The PDK used here is ASAP7 with modified .lib files: the timing, capacitance and power values were changed, while the .lef, .gds and wire RC files are unchanged. All results below are for the modified .lib, and differ from what the original PDK gives.

==> config.mk <==
export PLATFORM = asap7
export DESIGN_NAME = fifo_pi_stream_flat
export DESIGN_NICKNAME = d
export VERILOG_FILES = /design/src/rtl/fifo_pi_stream_if.sv /design/src/rtl/fifo_pi_stream.sv /design/src/flat_wrapper.sv
export SDC_FILE = /design/constraint.sdc
export NUM_CORES = 1
export LEC_CHECK = 0
export BUFFER_PORTS_ARGS = -buffer_cell BUFx4_ASAP7_75t_R
export CORE_UTILIZATION = 50
export CORNER = TC
export DETAILED_ROUTE_END_ITERATION = 6
export HOLD_SLACK_MARGIN = 12.0
export PLACE_DENSITY = 0.75
export SLEW_MARGIN = 10
export SYNTH_ARGS = -nofsm -noshare
export SYNTH_HDL_FRONTEND = slang
export SYNTH_SLANG_ARGS = --single-unit
export TC_NLDM_LIB_FILES = /design/modified/asap7sc7p5t_AO_RVT_TT_nldm_211120.lib /design/modified/asap7sc7p5t_INVBUF_RVT_TT_nldm_220122.lib /design/modified/asap7sc7p5t_OA_RVT_TT_nldm_211120.lib /design/modified/asap7sc7p5t_SIMPLE_RVT_TT_nldm_211120.lib /design/modified/asap7sc7p5t_SEQ_RVT_TT_nldm_220123.lib
==> constraint.sdc <==
# times in ps, capacitances in fF
create_clock -name CLK -period 670 [get_ports CLK]
set_input_delay 134 -clock CLK [delete_from_list [all_inputs] [get_ports CLK]]
set_output_delay 134 -clock CLK [all_outputs]
set_load 1 [all_outputs]
==> src/rtl/fifo_pi_stream_if.sv <==
// Handshake/bus bundle between a parallel-lane producer, fifo_pi_stream and its serial consumer.
interface fifo_pi_stream_if #(
  parameter int WIDTH = 16,
  parameter int NLANE = 9,
  parameter int DEPTH = 2*NLANE+1
);
  logic [WIDTH*NLANE-1:0]       DI;
  logic [$clog2(NLANE+1)-1:0]   DI_CNT;
  logic                         WRITE;
  logic                         WREADY;
  logic [WIDTH-1:0]             DO;
  logic                         READ;
  logic                         EMPTY;
  logic                         FULL;
  logic [$clog2(DEPTH+1)-1:0]   LEVEL;
  logic                         AFULL;
  logic                         AEMPTY;

  modport master (
    output DI, DI_CNT, WRITE, READ,
    input  WREADY, DO, EMPTY, FULL, LEVEL, AFULL, AEMPTY
  );

  modport slave (
    input  DI, DI_CNT, WRITE, READ,
    output WREADY, DO, EMPTY, FULL, LEVEL, AFULL, AEMPTY
  );
endinterface

==> src/rtl/fifo_pi_stream.sv <==
// Parallel-in / serial-out FWFT FIFO: a stager drains a 1..NLANE lane vector into storage one word per cycle.
// Optional sticky overflow/underflow ERR output enabled by defining FIFO_PI_STREAM_ERR_EN.
module fifo_pi_stream #(
  parameter int WIDTH     = 16,
  parameter int NLANE     = 9,
  parameter int DEPTH     = 2*NLANE+1,
  parameter int AFULL_TH  = DEPTH-2,
  parameter int AEMPTY_TH = 1
) (
  input  logic CLK,
  input  logic RESET,
  input  logic EN,
`ifdef FIFO_PI_STREAM_ERR_EN
  output logic [1:0] ERR,
`endif
  fifo_pi_stream_if.slave bus
);
  localparam int CW = $clog2(NLANE+1);
  localparam int LW = $clog2(DEPTH+1);
  localparam int AW = $clog2(DEPTH);
  localparam logic [LW-1:0] LV_DEPTH  = LW'(DEPTH);
  localparam logic [LW-1:0] LV_AFULL  = LW'(AFULL_TH);
  localparam logic [LW-1:0] LV_AEMPTY = LW'(AEMPTY_TH);
  localparam logic [AW-1:0] A_LAST    = AW'(DEPTH-1);
  localparam logic [CW-1:0] C_NLANE   = CW'(NLANE);

  typedef enum logic {ST_IDLE, ST_DRAIN} state_t;

  state_t                   state_q, state_d;
  logic [WIDTH*NLANE-1:0]   stage_q, stage_d;
  logic [CW-1:0]            cnt_q, cnt_d;
  logic [CW-1:0]            idx_q, idx_d;
  logic [AW-1:0]            head_q, head_d;
  logic [AW-1:0]            tail_q, tail_d;
  logic [LW-1:0]            level_q, level_d;
  logic [WIDTH-1:0]         do_q, do_d;
  logic [WIDTH-1:0]         mem [DEPTH];

  logic             push, pop, last, wready, accept;
  logic [WIDTH-1:0] lane;

  always_comb begin
    state_d = state_q;
    stage_d = stage_q;
    cnt_d   = cnt_q;
    idx_d   = idx_q;
    head_d  = head_q;
    tail_d  = tail_q;
    level_d = level_q;
    do_d    = do_q;

    // The staged vector shifts down one lane per push, so the current lane is always lane 0.
    lane   = stage_q[WIDTH-1:0];
    push   = (state_q == ST_DRAIN) && (level_q != LV_DEPTH);
    pop    = bus.READ && (level_q != '0);
    last   = (idx_q == cnt_q - CW'(1));
    wready = (state_q == ST_IDLE) || (last && push);
    accept = bus.WRITE && wready && (bus.DI_CNT != '0);

    if (EN) begin
      if (push) begin
        tail_d  = (tail_q == A_LAST) ? '0 : tail_q + AW'(1);
        stage_d = stage_q >> WIDTH;
        if (last) state_d = ST_IDLE;
        else      idx_d   = idx_q + CW'(1);
      end
      if (pop) head_d = (head_q == A_LAST) ? '0 : head_q + AW'(1);
      if (accept) begin
        state_d = ST_DRAIN;
        stage_d = bus.DI;
        cnt_d   = (bus.DI_CNT > C_NLANE) ? C_NLANE : bus.DI_CNT;
        idx_d   = '0;
      end
      if (push && !pop)      level_d = level_q + LW'(1);
      else if (!push && pop) level_d = level_q - LW'(1);
      // The word landing at the new head is not in mem yet; forward it.
      do_d = (push && (tail_q == head_d)) ? lane : mem[head_d];
    end
  end

  always_ff @(posedge CLK) begin
    if (RESET) begin
      state_q <= ST_IDLE;
      stage_q <= '0;
      cnt_q   <= '0;
      idx_q   <= '0;
      head_q  <= '0;
      tail_q  <= '0;
      level_q <= '0;
      do_q    <= '0;
    end else begin
      state_q <= state_d;
      stage_q <= stage_d;
      cnt_q   <= cnt_d;
      idx_q   <= idx_d;
      head_q  <= head_d;
      tail_q  <= tail_d;
      level_q <= level_d;
      do_q    <= do_d;
    end
  end

  always_ff @(posedge CLK) begin
    if (!RESET && EN && push) mem[tail_q] <= lane;
  end

`ifdef FIFO_PI_STREAM_ERR_EN
  logic [1:0] err_q, err_d;

  always_comb begin
    err_d = err_q;
    if (EN) begin
      if (bus.WRITE && !wready)       err_d[0] = 1'b1;
      if (bus.READ && level_q == '0)  err_d[1] = 1'b1;
    end
  end

  always_ff @(posedge CLK) begin
    if (RESET) err_q <= '0;
    else       err_q <= err_d;
  end

  assign ERR = err_q;
`endif

  assign bus.WREADY = wready;
  assign bus.DO     = do_q;
  assign bus.EMPTY  = (level_q == '0);
  assign bus.FULL   = (level_q == LV_DEPTH);
  assign bus.LEVEL  = level_q;
  assign bus.AFULL  = (level_q >= LV_AFULL);
  assign bus.AEMPTY = (level_q <= LV_AEMPTY);
endmodule

==> src/flat_wrapper.sv <==
// flat-port wrapper written by rule: the top's interface ports become plain ports
module fifo_pi_stream_flat 
#(
  parameter int WIDTH     = 16,
  parameter int NLANE     = 9,
  parameter int DEPTH     = 2*NLANE+1,
  parameter int AFULL_TH  = DEPTH-2,
  parameter int AEMPTY_TH = 1
)
  (CLK, RESET, EN, bus_DI, bus_DI_CNT, bus_WRITE, bus_READ, bus_WREADY, bus_DO, bus_EMPTY, bus_FULL, bus_LEVEL, bus_AFULL, bus_AEMPTY);
  fifo_pi_stream_if #(.WIDTH(WIDTH), .NLANE(NLANE), .DEPTH(DEPTH)) bus_i ();
  input  logic CLK;
  input  logic RESET;
  input  logic EN;
  input wire logic [$bits(bus_i.DI)-1:0] bus_DI;
  input wire logic [$bits(bus_i.DI_CNT)-1:0] bus_DI_CNT;
  input wire logic [$bits(bus_i.WRITE)-1:0] bus_WRITE;
  input wire logic [$bits(bus_i.READ)-1:0] bus_READ;
  output wire logic [$bits(bus_i.WREADY)-1:0] bus_WREADY;
  output wire logic [$bits(bus_i.DO)-1:0] bus_DO;
  output wire logic [$bits(bus_i.EMPTY)-1:0] bus_EMPTY;
  output wire logic [$bits(bus_i.FULL)-1:0] bus_FULL;
  output wire logic [$bits(bus_i.LEVEL)-1:0] bus_LEVEL;
  output wire logic [$bits(bus_i.AFULL)-1:0] bus_AFULL;
  output wire logic [$bits(bus_i.AEMPTY)-1:0] bus_AEMPTY;
  assign bus_i.DI = bus_DI;
  assign bus_i.DI_CNT = bus_DI_CNT;
  assign bus_i.WRITE = bus_WRITE;
  assign bus_i.READ = bus_READ;
  assign bus_WREADY = bus_i.WREADY;
  assign bus_DO = bus_i.DO;
  assign bus_EMPTY = bus_i.EMPTY;
  assign bus_FULL = bus_i.FULL;
  assign bus_LEVEL = bus_i.LEVEL;
  assign bus_AFULL = bus_i.AFULL;
  assign bus_AEMPTY = bus_i.AEMPTY;
  fifo_pi_stream #(.WIDTH(WIDTH), .NLANE(NLANE), .DEPTH(DEPTH), .AFULL_TH(AFULL_TH), .AEMPTY_TH(AEMPTY_TH)) u_core (.CLK(CLK), .RESET(RESET), .EN(EN), .bus(bus_i));
endmodule
==> asap7_excerpts/config.mk <==
# From asap7/config.mk (excerpt)
# A value set with ?= is a default, which the design's own settings replace.
export DONT_USE_CELLS          = *x1p*_ASAP7* *xp*_ASAP7*
export DONT_USE_CELLS          += SDF* ICG*
export IO_PLACER_H             ?= M4
export IO_PLACER_V             ?= M5
export PLACE_DENSITY ?= 0.60
export MIN_ROUTING_LAYER       ?= M2
export MIN_CLK_ROUTING_LAYER   ?= M4
export MAX_ROUTING_LAYER       ?= M7
==> asap7_excerpts/tech.lef <==
# From asap7/lef/asap7_tech_1x_201209.lef (excerpt)
LAYER M1
  TYPE ROUTING ;
  DIRECTION VERTICAL ;
  PITCH 0.036 ;
  WIDTH 0.018 ;
END M1
LAYER M2
  TYPE ROUTING ;
  DIRECTION HORIZONTAL ;
  WIDTH 0.018 ;
  PITCH 0.045 0.036 ;
END M2
LAYER M3
  TYPE ROUTING ;
  DIRECTION VERTICAL ;
  PITCH 0.036 ;
  WIDTH 0.018 ;
END M3
LAYER M4
  TYPE ROUTING ;
  DIRECTION HORIZONTAL ;
  PITCH 0.048 ;
  WIDTH 0.024 ;
END M4
LAYER M5
  TYPE ROUTING ;
  DIRECTION VERTICAL ;
  PITCH 0.048 ;
  WIDTH 0.024 ;
END M5
LAYER M6
  TYPE ROUTING ;
  DIRECTION HORIZONTAL ;
  PITCH 0.064 ;
  WIDTH 0.032 ;
END M6
LAYER M7
  TYPE ROUTING ;
  DIRECTION VERTICAL ;
  PITCH 0.064 ;
  WIDTH 0.032 ;
  TYPE ROUTING ;
  DIRECTION VERTICAL ;
END M7
# From asap7/lef/asap7sc7p5t_28_R_1x_220121a.lef (excerpt)
SITE asap7sc7p5t
  CLASS CORE ;
  SIZE 0.054 BY 0.270 ;
END asap7sc7p5t
==> asap7_excerpts/setRC.tcl <==
# From asap7/setRC.tcl (excerpt)
# Resistance in kohm and capacitance in fF, per um of wire. Final timing uses extracted values instead.
set_layer_rc -layer M2 -resistance 4.62311E-02 -capacitance 1.84542E-01
set_layer_rc -layer M3 -resistance 3.63251E-02 -capacitance 1.53955E-01
set_layer_rc -layer M4 -resistance 2.03083E-02 -capacitance 1.89434E-01
set_layer_rc -layer M5 -resistance 1.93005E-02 -capacitance 1.71593E-01
set_layer_rc -layer M6 -resistance 1.18619E-02 -capacitance 1.76146E-01
set_layer_rc -layer M7 -resistance 1.25311E-02 -capacitance 1.47030E-01
set_wire_rc -signal -resistance 3.23151E-02 -capacitance 1.73323E-01
set_wire_rc -clock -resistance 5.13971E-02 -capacitance 1.44549E-01
==> asap7_excerpts/modified/cells.lib <==
/* modified .lib (not the original values) */
/* Excerpt of the modified library that the flow read. Cells: for some kinds of gate, the type with
   the most instances after synthesis (run 1). Some cells of the worst setup path after layout (run
   1) are included. Some of that path's arcs have their delay table, with only the index points near
   the path's slews and loads. Further tables are examples, with their first few index points only.
   All files have the units and conditions of the first. Everything else is left out. */
/* /design/modified/asap7sc7p5t_AO_RVT_TT_nldm_211120.lib (modified) */
library (asap7sc7p5t_AO_RVT_TT_nldm_211120) {
  delay_model : table_lookup;
  capacitive_load_unit (1,ff);
  leakage_power_unit : "1pW";
  time_unit : "1ps";
  voltage_unit : "1V";
  input_threshold_pct_fall : 50;
  input_threshold_pct_rise : 50;
  nom_voltage : 0.7;
  output_threshold_pct_fall : 50;
  output_threshold_pct_rise : 50;
  slew_lower_threshold_pct_fall : 10;
  slew_lower_threshold_pct_rise : 10;
  slew_upper_threshold_pct_fall : 90;
  slew_upper_threshold_pct_rise : 90;
  lu_table_template (delay_template_7x7_x1) {
    variable_1 : input_net_transition;
    variable_2 : total_output_net_capacitance;
  }
  power_lut_template (power_template_7x7_x1) {
    variable_1 : input_transition_time;
    variable_2 : total_output_net_capacitance;
  }
  cell (AO31x2_ASAP7_75t_R) {
    area : 0.23328;
    pin (Y) {
      direction : output;
      function : "(A1 * A2 * A3) + (B)";
      max_capacitance : 92.16;
      timing () {
        related_pin : "A2";
        timing_sense : positive_unate;
        timing_type : combinational;
        cell_fall (delay_template_7x7_x1) {
          index_1 ("20, 40");
          index_2 ("5.76, 11.52, 23.04, 46.08");
          values ( \
            "32.3379, 42.3119, 61.72, 100.322", \
            "36.8737, 46.9012, 66.3238, 104.932" \
          );
        }
      }
    }
    pin (A1) {
      direction : input;
      capacitance : 1.20724;
      rise_capacitance : 1.19407;
      fall_capacitance : 1.20724;
    }
    pin (A2) {
      direction : input;
      capacitance : 1.12372;
      rise_capacitance : 1.12372;
      fall_capacitance : 1.1216;
    }
    pin (A3) {
      direction : input;
      capacitance : 1.11251;
      rise_capacitance : 1.11251;
      fall_capacitance : 1.10941;
    }
    pin (B) {
      direction : input;
      capacitance : 0.993835;
      rise_capacitance : 0.993835;
      fall_capacitance : 0.992495;
    }
  }
  cell (AOI21x1_ASAP7_75t_R) {
    area : 0.11664;
    leakage_power () {
      value : 158.699;
    }
    pin (Y) {
      direction : output;
      function : "(!A1 * !B) + (!A2 * !B)";
      max_capacitance : 23.04;
      internal_power () {
        related_pin : "B";
        when : "(!A1 * !A2)";
        rise_power (power_template_7x7_x1) {
          index_1 ("5, 10, 20");
          index_2 ("0.36, 0.72");
          values ( \
            "0.228291, 0.231844", \
            "0.223121, 0.227539", \
            "0.222885, 0.22283" \
          );
        }
      }
    }
    pin (A1) {
      direction : input;
      capacitance : 1.21265;
      rise_capacitance : 1.19772;
      fall_capacitance : 1.21265;
    }
    pin (A2) {
      direction : input;
      capacitance : 1.04999;
      rise_capacitance : 1.04999;
      fall_capacitance : 1.04909;
    }
    pin (B) {
      direction : input;
      capacitance : 1.23646;
      rise_capacitance : 1.23646;
      fall_capacitance : 1.23432;
    }
  }
}
/* /design/modified/asap7sc7p5t_INVBUF_RVT_TT_nldm_220122.lib (modified) */
library (asap7sc7p5t_INVBUF_RVT_TT_nldm_211120) {
  lu_table_template (delay_template_7x7_x1) {
    variable_1 : input_net_transition;
    variable_2 : total_output_net_capacitance;
  }
  cell (BUFx2_ASAP7_75t_R) {
    area : 0.0729;
    leakage_power () {
      value : 145.976;
    }
    pin (Y) {
      direction : output;
      function : "A";
      max_capacitance : 92.16;
    }
    pin (A) {
      direction : input;
      capacitance : 0.475508;
      rise_capacitance : 0.475508;
      fall_capacitance : 0.475465;
    }
  }
  cell (BUFx3_ASAP7_75t_R) {
    area : 0.08748;
    pin (Y) {
      direction : output;
      function : "A";
      max_capacitance : 92.16;
      timing () {
        related_pin : "A";
        timing_sense : positive_unate;
        timing_type : combinational;
        cell_fall (delay_template_7x7_x1) {
          index_1 ("80, 160, 320");
          index_2 ("23.04, 46.08");
          values ( \
            "51.6674, 72.1781", \
            "62.2225, 82.7618", \
            "76.8213, 97.2315" \
          );
        }
      }
    }
    pin (A) {
      direction : input;
      capacitance : 0.560335;
      rise_capacitance : 0.560335;
      fall_capacitance : 0.560314;
    }
  }
  cell (INVx1_ASAP7_75t_R) {
    area : 0.04374;
    leakage_power () {
      value : 54.7399;
    }
    pin (Y) {
      direction : output;
      function : "!A";
      max_capacitance : 46.08;
      timing () {
        related_pin : "A";
        timing_sense : negative_unate;
        timing_type : combinational;
        cell_rise (delay_template_7x7_x1) {
          index_1 ("5, 10");
          index_2 ("0.72, 1.44");
          values ( \
            "5.80201, 8.26665", \
            "7.30746, 9.75736" \
          );
        }
      }
    }
    pin (A) {
      direction : input;
      capacitance : 0.570334;
      rise_capacitance : 0.570334;
      fall_capacitance : 0.570075;
    }
  }
}
/* /design/modified/asap7sc7p5t_OA_RVT_TT_nldm_211120.lib (modified) */
library (asap7sc7p5t_OA_RVT_TT_nldm_211120) {
  lu_table_template (delay_template_7x7_x1) {
    variable_1 : input_net_transition;
    variable_2 : total_output_net_capacitance;
  }
  cell (OA211x2_ASAP7_75t_R) {
    area : 0.11664;
    leakage_power () {
      value : 194.889;
    }
    pin (Y) {
      direction : output;
      function : "(A1 * B * C) + (A2 * B * C)";
      max_capacitance : 92.16;
      timing () {
        related_pin : "A1";
        timing_sense : positive_unate;
        timing_type : combinational;
        cell_rise (delay_template_7x7_x1) {
          index_1 ("5, 10, 20");
          index_2 ("1.44, 2.88");
          values ( \
            "18.2344, 21.1364", \
            "19.2111, 22.1166", \
            "21.3564, 24.2514" \
          );
        }
      }
    }
    pin (A1) {
      direction : input;
      capacitance : 0.600353;
      rise_capacitance : 0.594241;
      fall_capacitance : 0.600353;
    }
    pin (A2) {
      direction : input;
      capacitance : 0.635797;
      rise_capacitance : 0.635481;
      fall_capacitance : 0.635797;
    }
    pin (B) {
      direction : input;
      capacitance : 0.484389;
      rise_capacitance : 0.484389;
      fall_capacitance : 0.476685;
    }
    pin (C) {
      direction : input;
      capacitance : 0.497478;
      rise_capacitance : 0.497478;
      fall_capacitance : 0.486903;
    }
  }
}
/* /design/modified/asap7sc7p5t_SIMPLE_RVT_TT_nldm_211120.lib (modified) */
library (asap7sc7p5t_SIMPLE_RVT_TT_nldm_211120) {
  lu_table_template (delay_template_7x7_x1) {
    variable_1 : input_net_transition;
    variable_2 : total_output_net_capacitance;
  }
  power_lut_template (power_template_7x7_x1) {
    variable_1 : input_transition_time;
    variable_2 : total_output_net_capacitance;
  }
  cell (AND3x1_ASAP7_75t_R) {
    area : 0.08748;
    leakage_power () {
      value : 77.5852;
    }
    pin (Y) {
      direction : output;
      function : "(A * B * C)";
      max_capacitance : 46.08;
      internal_power () {
        related_pin : "C";
        rise_power (power_template_7x7_x1) {
          index_1 ("5, 10, 20");
          index_2 ("0.72, 1.44");
          values ( \
            "0.15384, 0.16055", \
            "0.148781, 0.155184", \
            "0.141323, 0.147132" \
          );
        }
      }
    }
    pin (A) {
      direction : input;
      capacitance : 0.583857;
      rise_capacitance : 0.583211;
      fall_capacitance : 0.583857;
    }
    pin (B) {
      direction : input;
      capacitance : 0.547485;
      rise_capacitance : 0.547485;
      fall_capacitance : 0.53569;
    }
    pin (C) {
      direction : input;
      capacitance : 0.546767;
      rise_capacitance : 0.546767;
      fall_capacitance : 0.533884;
    }
  }
  cell (AND5x1_ASAP7_75t_R) {
    area : 0.11664;
    pin (Y) {
      direction : output;
      function : "(A * B * C * D * E)";
      max_capacitance : 368.64;
      timing () {
        related_pin : "A";
        timing_sense : positive_unate;
        timing_type : combinational;
        cell_rise (delay_template_7x7_x1) {
          index_1 ("20, 40, 80, 160");
          index_2 ("5.76, 11.52");
          values ( \
            "47.9549, 67.2671", \
            "52.3328, 71.6581", \
            "59.0318, 78.4577", \
            "67.5969, 87.4095" \
          );
        }
      }
    }
    pin (A) {
      direction : input;
      capacitance : 0.510299;
      rise_capacitance : 0.508408;
      fall_capacitance : 0.510299;
    }
    pin (B) {
      direction : input;
      capacitance : 0.462985;
      rise_capacitance : 0.462985;
      fall_capacitance : 0.45241;
    }
    pin (C) {
      direction : input;
      capacitance : 0.462067;
      rise_capacitance : 0.462067;
      fall_capacitance : 0.450337;
    }
    pin (D) {
      direction : input;
      capacitance : 0.463491;
      rise_capacitance : 0.463491;
      fall_capacitance : 0.450714;
    }
    pin (E) {
      direction : input;
      capacitance : 0.499974;
      rise_capacitance : 0.499974;
      fall_capacitance : 0.486204;
    }
  }
  cell (NAND2x1_ASAP7_75t_R) {
    area : 0.08748;
    leakage_power () {
      value : 78.4625;
    }
    pin (Y) {
      direction : output;
      function : "(!A) + (!B)";
      max_capacitance : 46.08;
      timing () {
        related_pin : "A";
        timing_sense : negative_unate;
        timing_type : combinational;
        cell_rise (delay_template_7x7_x1) {
          index_1 ("5, 10, 20");
          index_2 ("0.72, 1.44");
          values ( \
            "6.84889, 8.80526", \
            "7.98105, 10.0016", \
            "10.3955, 12.378" \
          );
        }
      }
    }
    pin (A) {
      direction : input;
      capacitance : 1.00999;
      rise_capacitance : 1.00999;
      fall_capacitance : 0.97305;
    }
    pin (B) {
      direction : input;
      capacitance : 1.01014;
      rise_capacitance : 1.00862;
      fall_capacitance : 1.01014;
    }
  }
  cell (NOR2x1_ASAP7_75t_R) {
    area : 0.08748;
    leakage_power () {
      value : 120.632;
    }
    pin (Y) {
      direction : output;
      function : "(!A * !B)";
      max_capacitance : 46.08;
      timing () {
        related_pin : "B";
        timing_sense : negative_unate;
        timing_type : combinational;
        cell_fall (delay_template_7x7_x1) {
          index_1 ("20, 40, 80");
          index_2 ("5.76, 11.52");
          values ( \
            "17.2864, 28.3312", \
            "21.4723, 32.4904", \
            "28.7345, 41.1329" \
          );
        }
      }
    }
    pin (A) {
      direction : input;
      capacitance : 1.05143;
      rise_capacitance : 1.01193;
      fall_capacitance : 1.05143;
    }
    pin (B) {
      direction : input;
      capacitance : 1.06804;
      rise_capacitance : 1.06804;
      fall_capacitance : 1.06545;
    }
  }
  cell (OR3x1_ASAP7_75t_R) {
    area : 0.08748;
    leakage_power () {
      value : 69.1505;
    }
    pin (Y) {
      direction : output;
      function : "(A) + (B) + (C)";
      max_capacitance : 46.08;
    }
    pin (A) {
      direction : input;
      capacitance : 0.621084;
      rise_capacitance : 0.621084;
      fall_capacitance : 0.618883;
    }
    pin (B) {
      direction : input;
      capacitance : 0.580715;
      rise_capacitance : 0.56883;
      fall_capacitance : 0.580715;
    }
    pin (C) {
      direction : input;
      capacitance : 0.581015;
      rise_capacitance : 0.568022;
      fall_capacitance : 0.581015;
    }
  }
  cell (OR4x1_ASAP7_75t_R) {
    area : 0.10206;
    pin (Y) {
      direction : output;
      function : "(A) + (B) + (C) + (D)";
      max_capacitance : 46.08;
      timing () {
        related_pin : "C";
        timing_sense : positive_unate;
        timing_type : combinational;
        cell_fall (delay_template_7x7_x1) {
          index_1 ("10, 20");
          index_2 ("0.72, 1.44, 2.88");
          values ( \
            "32.9497, 36.5726, 42.4526", \
            "34.7489, 38.3853, 44.2495" \
          );
        }
      }
    }
    pin (A) {
      direction : input;
      capacitance : 0.625984;
      rise_capacitance : 0.625984;
      fall_capacitance : 0.622123;
    }
    pin (B) {
      direction : input;
      capacitance : 0.579448;
      rise_capacitance : 0.568128;
      fall_capacitance : 0.579448;
    }
    pin (C) {
      direction : input;
      capacitance : 0.575166;
      rise_capacitance : 0.56388;
      fall_capacitance : 0.575166;
    }
    pin (D) {
      direction : input;
      capacitance : 0.595594;
      rise_capacitance : 0.582532;
      fall_capacitance : 0.595594;
    }
  }
  cell (XNOR2x2_ASAP7_75t_R) {
    area : 0.16038;
    leakage_power () {
      value : 234.172;
    }
    pin (Y) {
      direction : output;
      function : "(A * B) + (!A * !B)";
      max_capacitance : 92.16;
      timing () {
        related_pin : "A";
        timing_sense : positive_unate;
        timing_type : combinational;
        when : "B";
        cell_rise (delay_template_7x7_x1) {
          index_1 ("5, 10, 20");
          index_2 ("1.44, 2.88, 5.76");
          values ( \
            "19.4394, 22.72, 28.354", \
            "20.4643, 23.7446, 29.3796", \
            "22.46, 25.7294, 31.3435" \
          );
        }
      }
    }
    pin (A) {
      direction : input;
      capacitance : 1.05047;
      rise_capacitance : 1.04586;
      fall_capacitance : 1.05047;
    }
    pin (B) {
      direction : input;
      capacitance : 1.01558;
      rise_capacitance : 1.01558;
      fall_capacitance : 0.902632;
    }
  }
}
/* /design/modified/asap7sc7p5t_SEQ_RVT_TT_nldm_220123.lib (modified) */
library (asap7sc7p5t_SEQ_RVT_TT_nldm_220123) {
  lu_table_template (delay_template_7x7) {
    variable_1 : input_net_transition;
    variable_2 : total_output_net_capacitance;
  }
  power_lut_template (passive_power_template_7x1) {
    variable_1 : input_transition_time;
  }
  cell (DFFHQNx1_ASAP7_75t_R) {
    area : 0.2916;
    leakage_power () {
      value : 165.411;
    }
    pin (QN) {
      direction : output;
      function : "IQN";
      max_capacitance : 46.08;
      timing () {
        related_pin : "CLK";
        timing_sense : non_unate;
        timing_type : rising_edge;
        cell_rise (delay_template_7x7) {
          index_1 ("5, 10, 20, 40");
          index_2 ("5.76, 11.52, 23.04");
          values ( \
            "57.672, 76.3434, 112.408", \
            "59.0395, 77.711, 113.773", \
            "61.6149, 80.2861, 116.351", \
            "65.8843, 84.5663, 120.619" \
          );
        }
      }
    }
    pin (CLK) {
      direction : input;
      capacitance : 0.517462;
      rise_capacitance : 0.517169;
      fall_capacitance : 0.517462;
      internal_power () {
        when : "(!D * !QN)";
        fall_power (passive_power_template_7x1) {
          index_1 ("5, 10");
          values ( \
            "0.550884, 0.547589" \
          );
        }
      }
    }
    pin (D) {
      direction : input;
      capacitance : 0.609116;
      rise_capacitance : 0.609116;
      fall_capacitance : 0.60572;
    }
    ff (IQN,IQNN) {
      clocked_on : "CLK";
      next_state : "!D";
    }
  }
}
(results with the modified .lib)
# After elaboration in Yosys (flattened, before gate mapping)
# Memories as Yosys holds them, arrays and structs flattened.
# Index checks and enable logic that the tools add are counted.
# Widths: inputs -> output; s select.
# word_totals
mem_bits_ro	0
output_inout_bits	26
ram_bits	304
regBits	184
word_cells	70
input_bits	153
mem_count	1
latch_bits	0
# mem_list
memory	words	width	rd	rd_ports_with_merged_regs	wr	line_no	source
u_core.mem	19	16	1	0	1	fifo_pi_stream.sv:37	logic [WIDTH-1:0] mem [DEPTH];
# op_classes
n_shift	0
n_div	0
reduce_logical	26
n_addsub	6
n_eq_ne	7
muxes	18
bitwise	1
multipliers	0
magnitude_cmp	3
# ops
operator	count
$mux 144	2
$mux 5	6
$mux 16	1
$mux 4	4
$add 5x1->5 const B	3
$eq 5x5->1 const B	3
$logic_and 1x1->1	10
$reduce_and 2->1	4
$reduce_and 3->1	2
$reduce_bool 2->1	3
$eq 5x5->1	1
$ge 5x5->1 const B	1
$le 5x1->1 const B	1
$logic_not 5->1	1
$mux 1	5
$ne 5x5->1 const B	1
$reduce_bool 5->1	1
$sub 5x1->5 const B	1
$add 4x1->4 const B	1
$eq 4x4->1	1
$gt 4x4->1 const B	1
$reduce_bool 4->1	1
$sub 4x1->4 const B	1
$logic_not 1->1	3
3 further kinds	3

# Logic depth before layout (Yosys ltp)
# Gate-level depths: netlist (run 1).
# logic_depth
word_depth	8
mapped_depth	13
depth_no_buf	8

# Least setup slack after synthesis (run 1)
# Ideal clock, no wire load.
# synth_timing
path_type	input -> register
start	input port bus_READ
end	register u_core.do_q[0], in the netlist u_core.bus.DO[0]
n_path_buf	2
path_slack_ps	247.8
arrival_ps	405.6
path_stages	10
required_ps	653.3
setup_time_ps	16.7
path_cell_list	INVx1 AO221x1 OA21x2 BUFx3 BUFx3 AND2x2 OR3x1 AO33x2 OR4x1 AOI221x1
# synth_between
elab_chain_len	6
# synth_lines
element	line_no	source
start, declared	flat_wrapper.sv:18	input wire logic [$bits(bus_i.READ)-1:0] bus_READ;
$logic_and 1x1->1 *	fifo_pi_stream.sv:55	pop = bus.READ && (level_q != '0);
$mux 5 *	fifo_pi_stream.sv:67	if (pop) head_d = (head_q == A_LAST) ? '0 : head_q + AW'(1);
$mux 5 *	fifo_pi_stream.sv:60	if (EN) begin
parallel branches: the longest is 2 deep, another holds $mem_v2 19x16	--	
$mux 16 *	fifo_pi_stream.sv:77	do_d = (push && (tail_q == head_d)) ? lane : mem[head_d];
end signal, assigned	fifo_pi_stream.sv:99	do_q <= do_d;
end, declared	fifo_pi_stream.sv:36	logic [WIDTH-1:0] do_q, do_d;
# Every way passes the cells marked *. The select of a mux whose other input is x is not followed.
# A chain may end at the register's enable or synchronous reset.

# Worst setup path in the final report (run 1)
# layout_timing
start	register u_core.level_q[1], in the netlist u_core.bus.LEVEL[1]
end	register u_core.do_q[10], in the netlist u_core.bus.DO[10]
# layout_between
elab_chain_len	7
# layout_lines
element	line_no	source
start, declared	fifo_pi_stream.sv:35	logic [LW-1:0] level_q, level_d;
start signal, assigned	fifo_pi_stream.sv:98	level_q <= level_d;
parallel branches: the longest is 6 deep, another holds $mem_v2 19x16	--	
$mux 16 *	fifo_pi_stream.sv:77	
# Marks and branches as above.

# Cells and area after synthesis (run 1), for the excerpt's cell types
# synth_cell_usage
cell_type	count	area_um2
DFFHQNx1	488	142.301
AOI21x1	306	35.692
AND3x1	300	26.244
BUFx2	251	18.298
NAND2x1	212	18.546
OA211x2	170	19.829
OR3x1	80	6.998
INVx1	68	2.974
OR4x1	18	1.837
NOR2x1	18	1.575
XNOR2x2	17	2.726
BUFx3	5	0.437
AND5x1	3	0.350
AO31x2	1	0.233
other types (23)	591	70.290
total	2528	348.331

# Slew, load and delay along the final worst setup path (run 1)
# With extracted wires. A load is pins plus wire; the timer also models wire resistance, so a delay can differ from the table's value at that load.
# layout_launch
path_type	register -> register
launch_clock_arrival_ps	79.1
# layout_path_arcs
cell_type	arc	edges	input_wire_delay_ps	in_slew_ps	load_cap_fF	arc_delay_ps
DFFHQNx1	CLK->QN	rise->rise	0.0	13.5	9.22	70.2
AND5x1	A->Y	rise->rise	2.1	75.0	7.35	63.1
NOR2x1	B->Y	rise->fall	0.3	62.7	6.72	27.3
AO31x2	A2->Y	fall->fall	0.2	37.5	19.01	52.6
BUFx3	A->Y	fall->fall	7.7	82.3	39.85	59.6
OR3x1	A->Y	fall->fall	14.1	96.7	0.92	41.6
AO33x2	A3->Y	fall->fall	0.1	13.6	0.75	43.6
OR4x1	C->Y	fall->fall	0.1	14.9	1.25	36.4
AOI221x1	B1->Y	fall->rise	0.2	16.9	1.13	19.1
# layout_path_end
arrival_ps	517.5
required_ps	730.7
path_slack_ps	213.2

(results with the modified .lib)
==> metrics.txt, run 1 <==
Fin. Hold Viols=0; Final Max Tran Viols=0; CTS Buffer Depth=3; post-synthesis xor/xnor area fraction=1.07%; total vias in the final route=24000; Setup crit end kind=flip-flop; cell family with most CP delay=simple AND/OR/NAND/NOR gates; simple-gate share of the synthesized area=23.6%; post-CTS sizing=0; ANT nets after route=0; Ant. Diodes=0; count of cell types in the netlist=37; Final setup viols=0; Worst-path clk slew=14 ps; synth top area cells=DFFHQNx1, AOI21x1, AND3x1, AOI211x1, AND2x2; Die Span Y=28.4 um; crit-path cells=AND5x1 > NOR2x1 > AO31x2 > BUFx3 > OR3x1 > AO33x2 > OR4x1 > AOI221x1; Clock Tree Root=BUFx8; post-synthesis compound-gate area fraction=27.9%; FMAX=2190 MHz; Core Util, Final=53.7%; sequential fraction of the synthesis area=40.9%; Critical-path top delay cell=DFFHQNx1; CP Buf/Inv Count=1; hold wc startpoint=u_core.mem[4][5]; storage element area=142 um2; CTS Buf Count=30; post-synth top area cell=DFFHQNx1; Setup Buffers After CTS=0; vias per cell=8.65; largest net degree at the start of global routing=138; WP data arrival=518 ps; Layout fillers=3167; Max-Cap Viols=0; Post-Syn Instances=2528; Initial Util=50.5%; area of the mapped netlist=348 um2; syn nets=2681; Final HPWL DP=5120 um; die footprint=806 um2; Ports=179; Worst setup SP type=flip-flop; Tmin final=457 ps; P_leak=328 nW; CTS sink cnt=488; largest family of logic cells by synthesized area=compound AO/OA/AOI/OAI gates; first-pass GRT wire length=12200 um; fraction of synthesis flops using an asynchronous set or reset pin=0%; HP Class=flip-flop to flip-flop; CP Data Required Time=731 ps; Core ar.=690 um2; Layout area overhead=6.42%; number of global-route vias before repair=21700; gpl congestion=0.588; overall routing resource usage=11.7%; clk_skew=11.0 ps; nets@finish=2656; H-tree depth=1; TritonRoute pass-1 iters=4; final worst-path cycle share=68.2%; footprint of the multi-input gates=183 um2; synthesized-area fraction occupied by adder cells=0%; CP peak stage delay=70 ps; wire length after detailed routing=8030 um; clock latency on the worst-skew pair=83 ps; PwrDens=6310 mW/mm2; Slew @ Worst Pin=308 ps; critical path fanouts, max=42; Peak VDD IR=3.39 mV; grt ovf=0; DR DRC count=0; most frequent cells in the layout=DFFHQNx1, AOI21x1, AND3x1; #FFs+latches synth=488; Max-slew headroom=3.68%; setup TNS=0 ps; FF-to-FF Start=u_core.bus.LEVEL[1]; most common cell after layout, fill and taps aside=DFFHQNx1; Core Rows=97; Die Wd=28.4 um; DR iter-0 viols=799; status=finished, final reports clean; post-synthesis average cell area=0.138 um2; crit path from=u_core.bus.LEVEL[1]; Yosys Warn Count=1; wire per inst=2.90 um; layout cell share with drive strength beyond 1=32.9%; Port Buf Inserts=178; ys flop type=DFFHQNx1; post-synth top area share=40.9%; CP Class=flip-flop to flip-flop; RSZ-0062 raised after global routing=no; CTS Hold Bufs=0; CTS tree=built
## where the power goes
group          switching, mW  internal, mW
combinational          0.323         0.302
clock                  0.333         0.380
sequential            0.0736         0.927
## final timing paths
check,endpoint,slack (ps),cells past startpoint
worst max-delay path,u_core.bus.DO[10],213,8
worst min-delay path,u_core.mem[4][5],44,1
worst max register to register,u_core.bus.DO[10],213,8
worst min register to register,u_core.mem[4][5],44,1
## flip-flops by register name, indices dropped and copies added (netlist names)
register and count:
u_core.idx_q 4, u_core.tail_q 5, u_core.state_q 1, u_core.cnt_q 4, u_core.bus.LEVEL 5, u_core.head_q 5
u_core.bus.DO 16, u_core.stage_q 144, u_core.mem 304
## worst reg2reg max path: stages, from the launching register on
cell	delay, ps
DFFHQNx1	70
AND5x1	65
NOR2x1	28
AO31x2	53
BUFx3	67
OR3x1	56
AO33x2	44
OR4x1	37
AOI221x1	19
## metal layers
metal | routed length (um) | vias to the layer above | global-route usage, %
M3 | 3950 | 1607 | 23.9
M2 | 3010 | 13300 | 28.3
M4 | 867 | 178 | 2.69
M1 | - | 8906 | -
M5 | 198 | 2 | 1.95
M6 | 4 | 0 | 0
M7 | 0 | - | 0
## stage by stage
step	hold WS [ps]	instance area (um2)	setup slack, ps	total power [mW]	instances
after detailed placement	44.1	357	161	1.64	2714
after global placement	43.6	357	164	1.64	2714
after global routing	44.7	371	212	2.39	2769
after floorplan	42.7	348	248	1.56	2528
final	43.5	371	213	2.34	2769
after CTS	44.1	371	227	2.34	2769
## cell usage after synthesis (2+ instances only)
cell type,n
DFFHQNx1,488
OA31x2,2
NAND2x1,212
OA21x2,51
AOI21x1,306
BUFx4,2
XNOR2x1,3
AND2x2,260
XOR2x2,3
INVx1,68
AND3x1,300
BUFx3,5
OR2x2,17
BUFx4f,3
OR3x1,80
AOI221x1,12
NOR2x1,18
AND5x1,3
AO21x1,29
NAND3x1,5
OA33x2,33
OA211x2,170
AND4x1,7
OAI21x1,6
BUFx2,251
AOI211x1,132
AO33x2,13
OR5x1,5
XNOR2x2,17
OR4x1,18
BUFx6f,3
## cell families (layout without fill, tap and decap cells)
logic type,count (synthesis),after routing
buffers and inverters,333,331
AOI/OAI and AO/OA,757,757
xor gates and xnor gates,23,23
and+or+nand+nor,927,927
DFF,488,488
## layout make-up
| cell class | count | share of cell area (%) |
|---|---|---|
| multi-input cells | 1707 | 49.4 |
| clock buffers | 47 | 3.36 |
| flip-flops and latches | 488 | 38.4 |
| clock inverters | 8 | 0.330 |
| repair buffers | 208 | 5.82 |
| inverters | 68 | 0.802 |
| well taps | 243 | 1.91 |
Note: power is estimated with default switching activity, not from simulation.
==> run 2: changes to the inputs <==
--- a/config.mk
+++ b/config.mk
@@ -10,7 +10,7 @@
 export CORNER = TC
 export DETAILED_ROUTE_END_ITERATION = 6
 export HOLD_SLACK_MARGIN = 12.0
-export PLACE_DENSITY = 0.75
+export PLACE_DENSITY = 0.77
 export SLEW_MARGIN = 10
 export SYNTH_ARGS = -nofsm -noshare
 export SYNTH_HDL_FRONTEND = slang
==> constraint.sdc (replaced) <==
# times in ps, capacitances in fF
create_clock -name CLK -period 370 [get_ports CLK]
set_input_delay 74 -clock CLK [delete_from_list [all_inputs] [get_ports CLK]]
set_output_delay 74 -clock CLK [all_outputs]
set_load 1 [all_outputs]
(results with the modified .lib)
==> metrics.txt, run 2 (synthesis results as in run 1) <==
status=finished, final reports clean; CP peak stage delay=56 ps; Core ar.=690 um2; ANT nets after route=0; Setup Buffers After CTS=0; die footprint=806 um2; DR DRC count=0; Worst Hold Margin=17.1 ps; RSZ-0062 raised after global routing=no; gpl congestion=0.585; R2R depth=10; Worst setup SP type=flip-flop; crit-path cells=AND3x1 > XNOR2x2 > OA211x2 > AO21x1 > AND3x1 > BUFx6f > NAND2x1 > AND2x2 > BUFx10 > AOI211x1; overall routing resource usage=11.7%; CTS tree=built; total power=4.30 mW; Die Span Y=28.4 um; hold path depth=3; critical path fanouts, max=53; P_leak=344 nW; footprint of the multi-input gates=183 um2; largest net degree at the start of global routing=108; FF-to-FF Start=u_core.cnt_q[0]; HP Class=input pin to flip-flop; vias per cell=8.50; CTS sink cnt=488; Die Wd=28.4 um; DR iter-0 viols=749; R2R Path End=u_core.stage_q[115]; H-tree depth=1; Slew @ Worst Pin=177 ps; first-pass GRT wire length=12200 um; crit-path most repeated cell=AND3x1; number of global-route vias before repair=22200; Peak VDD IR=4.53 mV; Ports=179; Max-Cap Viols=0; clk_skew=10.7 ps; wire length after detailed routing=7940 um; Layout area overhead=8.73%; wire per inst=2.79 um; nets@finish=2734; Tmin final=364 ps; Core Util, Final=54.9%; total vias in the final route=24200; Area after DPL=365 um2; Port Buf Inserts=178; hold wc startpoint=bus_DI[128]; largest reg by FF count=u_core.mem; most frequent cells in the layout=DFFHQNx1, AOI21x1, AND3x1; Ant. Diodes=0; PwrDens=11300 mW/mm2; final worst-path cycle share=98.4%; Setup crit end kind=flip-flop; Critical-path top delay cell=DFFHQNx1; TritonRoute pass-1 iters=4; Max-slew headroom=44.7%; Layout fillers=3172; layout cell share with drive strength beyond 1=34.9%; Fin. Hold Viols=0; max reg flops=304; Final Max Tran Viols=0; Hold Path Sink=u_core.stage_q[128]; setup TNS=0 ps; Final HPWL DP=5540 um; CP Data Required Time=439 ps; clock latency on the worst-skew pair=83 ps; WP data arrival=433 ps; Final setup viols=0; Initial Util=50.5%; fin area=379 um2; FMAX=2750 MHz; Clock Tree Root=BUFx8; grt ovf=0; storage element area=142 um2; CP Class=flip-flop to flip-flop; CTS Buffer Depth=3; most common cell after layout, fill and taps aside=DFFHQNx1; CTS Buf Count=30; Worst-path clk slew=14 ps; Core Rows=97; worst reg2reg setup slack=6 ps
-- run 2: changes by cell type in the layout (fill, tap and decap cells not counted), sizes merged --
| cell | delta |
|---|---|
| BUF | +71 |
| INV | +5 |
| CKINVDC | +1 |
-- run 2: final cells by class --
class / instances / share of cell area [%]
Clock buffer: 40 / 3.02
Clock inverter: 14 / 0.550
Inverter: 68 / 0.785
Multi-Input combinational cell: 1707 / 48.3
Sequential cell: 488 / 37.6
Tap cell: 243 / 1.87
Timing Repair Buffer: 286 / 7.86
-- run 2: report_power, final --
group          internal, mW  switching (mW)  leakage, nW  total, mW
Sequential             1.68           0.122         76.5       1.80
Combinational         0.614           0.608          246       1.22
Clock                 0.657           0.617         21.3       1.27
Total                  2.95            1.35          344       4.30
-- run 2: per-stage QoR --
| stage | setup slack (ps) | std cells |
|---|---|---|
| finish | 5.98 | 2846 |
| global route | 7.69 | 2846 |
| CTS | 7.82 | 2845 |
| detailed placement | 7.51 | 2787 |
| global placement | 9.36 | 2787 |
| floorplan | 7.76 | 2528 |
-- run 2: layer usage --
metal	global-route usage [%]	wire [um]	vias up
M4	3.33	1020	160
M6	0	0	0
M2	28.0	2880	13200
M7	0	0	-
M3	24.0	3910	1734
M5	1.49	136	0
M1	-	-	9061
-- run 2: timing repair --
action                                  4_1_cts  5_1_grt
gates resized for setup                       0        2
hold buffers                                  4        0
endpoints found under the setup margin        0       33
endpoints found under the hold margin         4        0
-- run 2: worst max-delay path, delay by kind of cell, from the launching register on --
| family | cells | cell delay, ps |
|---|---|---|
| AOI/OAI and AO/OA | 3 | 87 |
| DFF | 1 | 56 |
| buffers and inverters | 2 | 52 |
| xor gates and xnor gates | 1 | 30 |
| and+or+nand+nor | 4 | 99 |
-- run 2: how the worst max path moves through the flow --
stage	cells past startpoint	startpoint	endpoint	slack (ps)
floorplan	10	bus_READ	u_core.bus.DO[0]	8
global placement	10	bus_READ	u_core.bus.DO[7]	9
detailed placement	10	bus_READ	u_core.bus.DO[7]	8
CTS	10	u_core.cnt_q[0]	u_core.stage_q[123]	8
global route	8	u_core.bus.LEVEL[3]	u_core.bus.DO[7]	8
finish	10	u_core.cnt_q[0]	u_core.stage_q[115]	6
==> run 3: changes to the inputs <==
--- a/config.mk
+++ b/config.mk
@@ -6,6 +6,7 @@
 export NUM_CORES = 1
 export LEC_CHECK = 0
 export BUFFER_PORTS_ARGS = -buffer_cell BUFx4_ASAP7_75t_R
+export CORE_ASPECT_RATIO = 0.75
 export CORE_UTILIZATION = 50
 export CORNER = TC
 export DETAILED_ROUTE_END_ITERATION = 6
(results with the modified .lib)
==> metrics.txt, run 3 (synthesis results as in run 1) <==
status=complete, but fails checks; failing checks=max-slew violations; Worst-path clk slew=14 ps; CTS Buf Count=28; Final HPWL DP=5880 um; FMAX=2770 MHz; layout cell share with drive strength beyond 1=34.8%; Core ar.=690 um2; RSZ-0062 raised after global routing=no; Worst setup SP type=flip-flop; Setup Buffers After CTS=0; Max-Cap Viols=0; Peak VDD IR=5.73 mV; Fin. Hold Viols=0; CTS sink cnt=488; HP Class=input pin to flip-flop; crit-path cells=AND5x1 > OA31x2 > AO31x2 > BUFx3 > NAND2x1 > OA33x2 > AND3x1 > OR4x1 > AOI221x1; nets@finish=2724; Clock Tree Root=BUFx8; Port Buf Inserts=178; setup TNS=0 ps; Die Wd=32.5 um; vias per cell=8.81; most frequent cells in the layout=DFFHQNx1, AOI21x1, AND3x1; clock latency on the worst-skew pair=80 ps; Die Span Y=24.9 um; number of global-route vias before repair=22100; CP peak stage delay=55 ps; Layout area overhead=7.98%; first-pass GRT wire length=12400 um; CTS Buffer Depth=3; CP Class=flip-flop to flip-flop; PwrDens=11200 mW/mm2; CP Data Required Time=430 ps; H-tree depth=1; Final setup viols=0; Max-slew headroom=-9.58%; Critical-path top delay cell=AND5x1; largest net degree at the start of global routing=90; Initial Util=50.5%; Ports=179; final worst-path cycle share=97.7%; final std cells w/o fill=2804; Ant. Diodes=0; wire per inst=2.91 um; grt ovf=0; largest reg by FF count=u_core.mem; gpl congestion=0.601; WP data arrival=422 ps; wire length after detailed routing=8170 um; Slew @ Worst Pin=351 ps; DR DRC count=0; DP Cell Count=2752; Setup crit end kind=flip-flop; Final Max Tran Viols=35; P_leak=341 nW; hold path depth=3; max reg flops=304; most common cell after layout, fill and taps aside=DFFHQNx1; ANT nets after route=0; Tmin final=362 ps; Core Rows=84; overall routing resource usage=11.9%; DR iter-0 viols=761; R2R depth=9; die footprint=807 um2; CTS tree=built; critical path fanouts, max=16; TritonRoute pass-1 iters=4; total vias in the final route=24700; clk_skew=11.3 ps
==> run 3: cell count changes in the layout (fill, tap and decap cells not counted), sizes merged <==
cell     previous run  this run
BUF               326       320
CKINVDC             3         2
INV                79        76
==> run 3: layer usage <==
layer	vias up	wire, um	GRT usage, %
M1	9041	-	-
M6	0	0	0
M4	233	1020	3.01
M3	1880	3630	21.5
M7	-	0	0
M5	0	267	2.34
M2	13600	3260	31.4
==> run 3: worst paths after layout <==
check	end	start	slack (ps)
setup / recovery	u_core.bus.DO[10]	u_core.bus.LEVEL[1]	8
hold / removal	u_core.stage_q[129]	bus_DI[129]	21
setup reg to reg	u_core.bus.DO[10]	u_core.bus.LEVEL[1]	8
hold reg to reg	u_core.mem[0][8]	u_core.mem[0][8]	44
==> run 3: what timing repair did <==
item	in CTS	in global routing
endpoints found under the setup margin	0	84
resized for setup	0	3
hold buffers	0	0
==> run 3: cell type report <==
type / count / area (um2)
Clock buffer: 42 / 10.8
Clock inverter: 10 / 1.57
Fill cell: 3167 / 313
Inverter: 68 / 2.99
Multi-Input combinational cell: 1707 / 183
Sequential cell: 488 / 142
Tap cell: 211 / 6.15
Timing Repair Buffer: 278 / 29.1
==> run 3: critical path: cells and delay by family, from the launching register on <==
kind                   cells  cell delay, ps
AND/OR/NAND/NOR            4             137
AO/OA/AOI/OAI              4             122
flip-flops                 1              49
buffers and inverters      1              22
==> run 3: where the power goes <==
part	internal (mW)	leakage (nW)	switching [mW]	total [mW]
Clock	0.612	19.6	0.596	1.21
Sequential	1.68	76.5	0.127	1.80
Combinational	0.608	245	0.600	1.21
==> run 3: through the flow <==
step | worst slack [ps] | cell area [um2] | total power, mW | utilization (%) | hold slack [ps]
floorplan | 7.76 | 348 | 2.82 | - | 42.7
global placement | 10.8 | 364 | 3.03 | 52.7 | 43.6
detailed placement | 8.85 | 364 | 3.04 | 52.7 | 44.1
CTS | 11.2 | 376 | 4.22 | 54.5 | 17.7
global route | 1.01 | 376 | 4.31 | 54.5 | 16.5
finish | 8.35 | 376 | 4.22 | 54.5 | 20.6
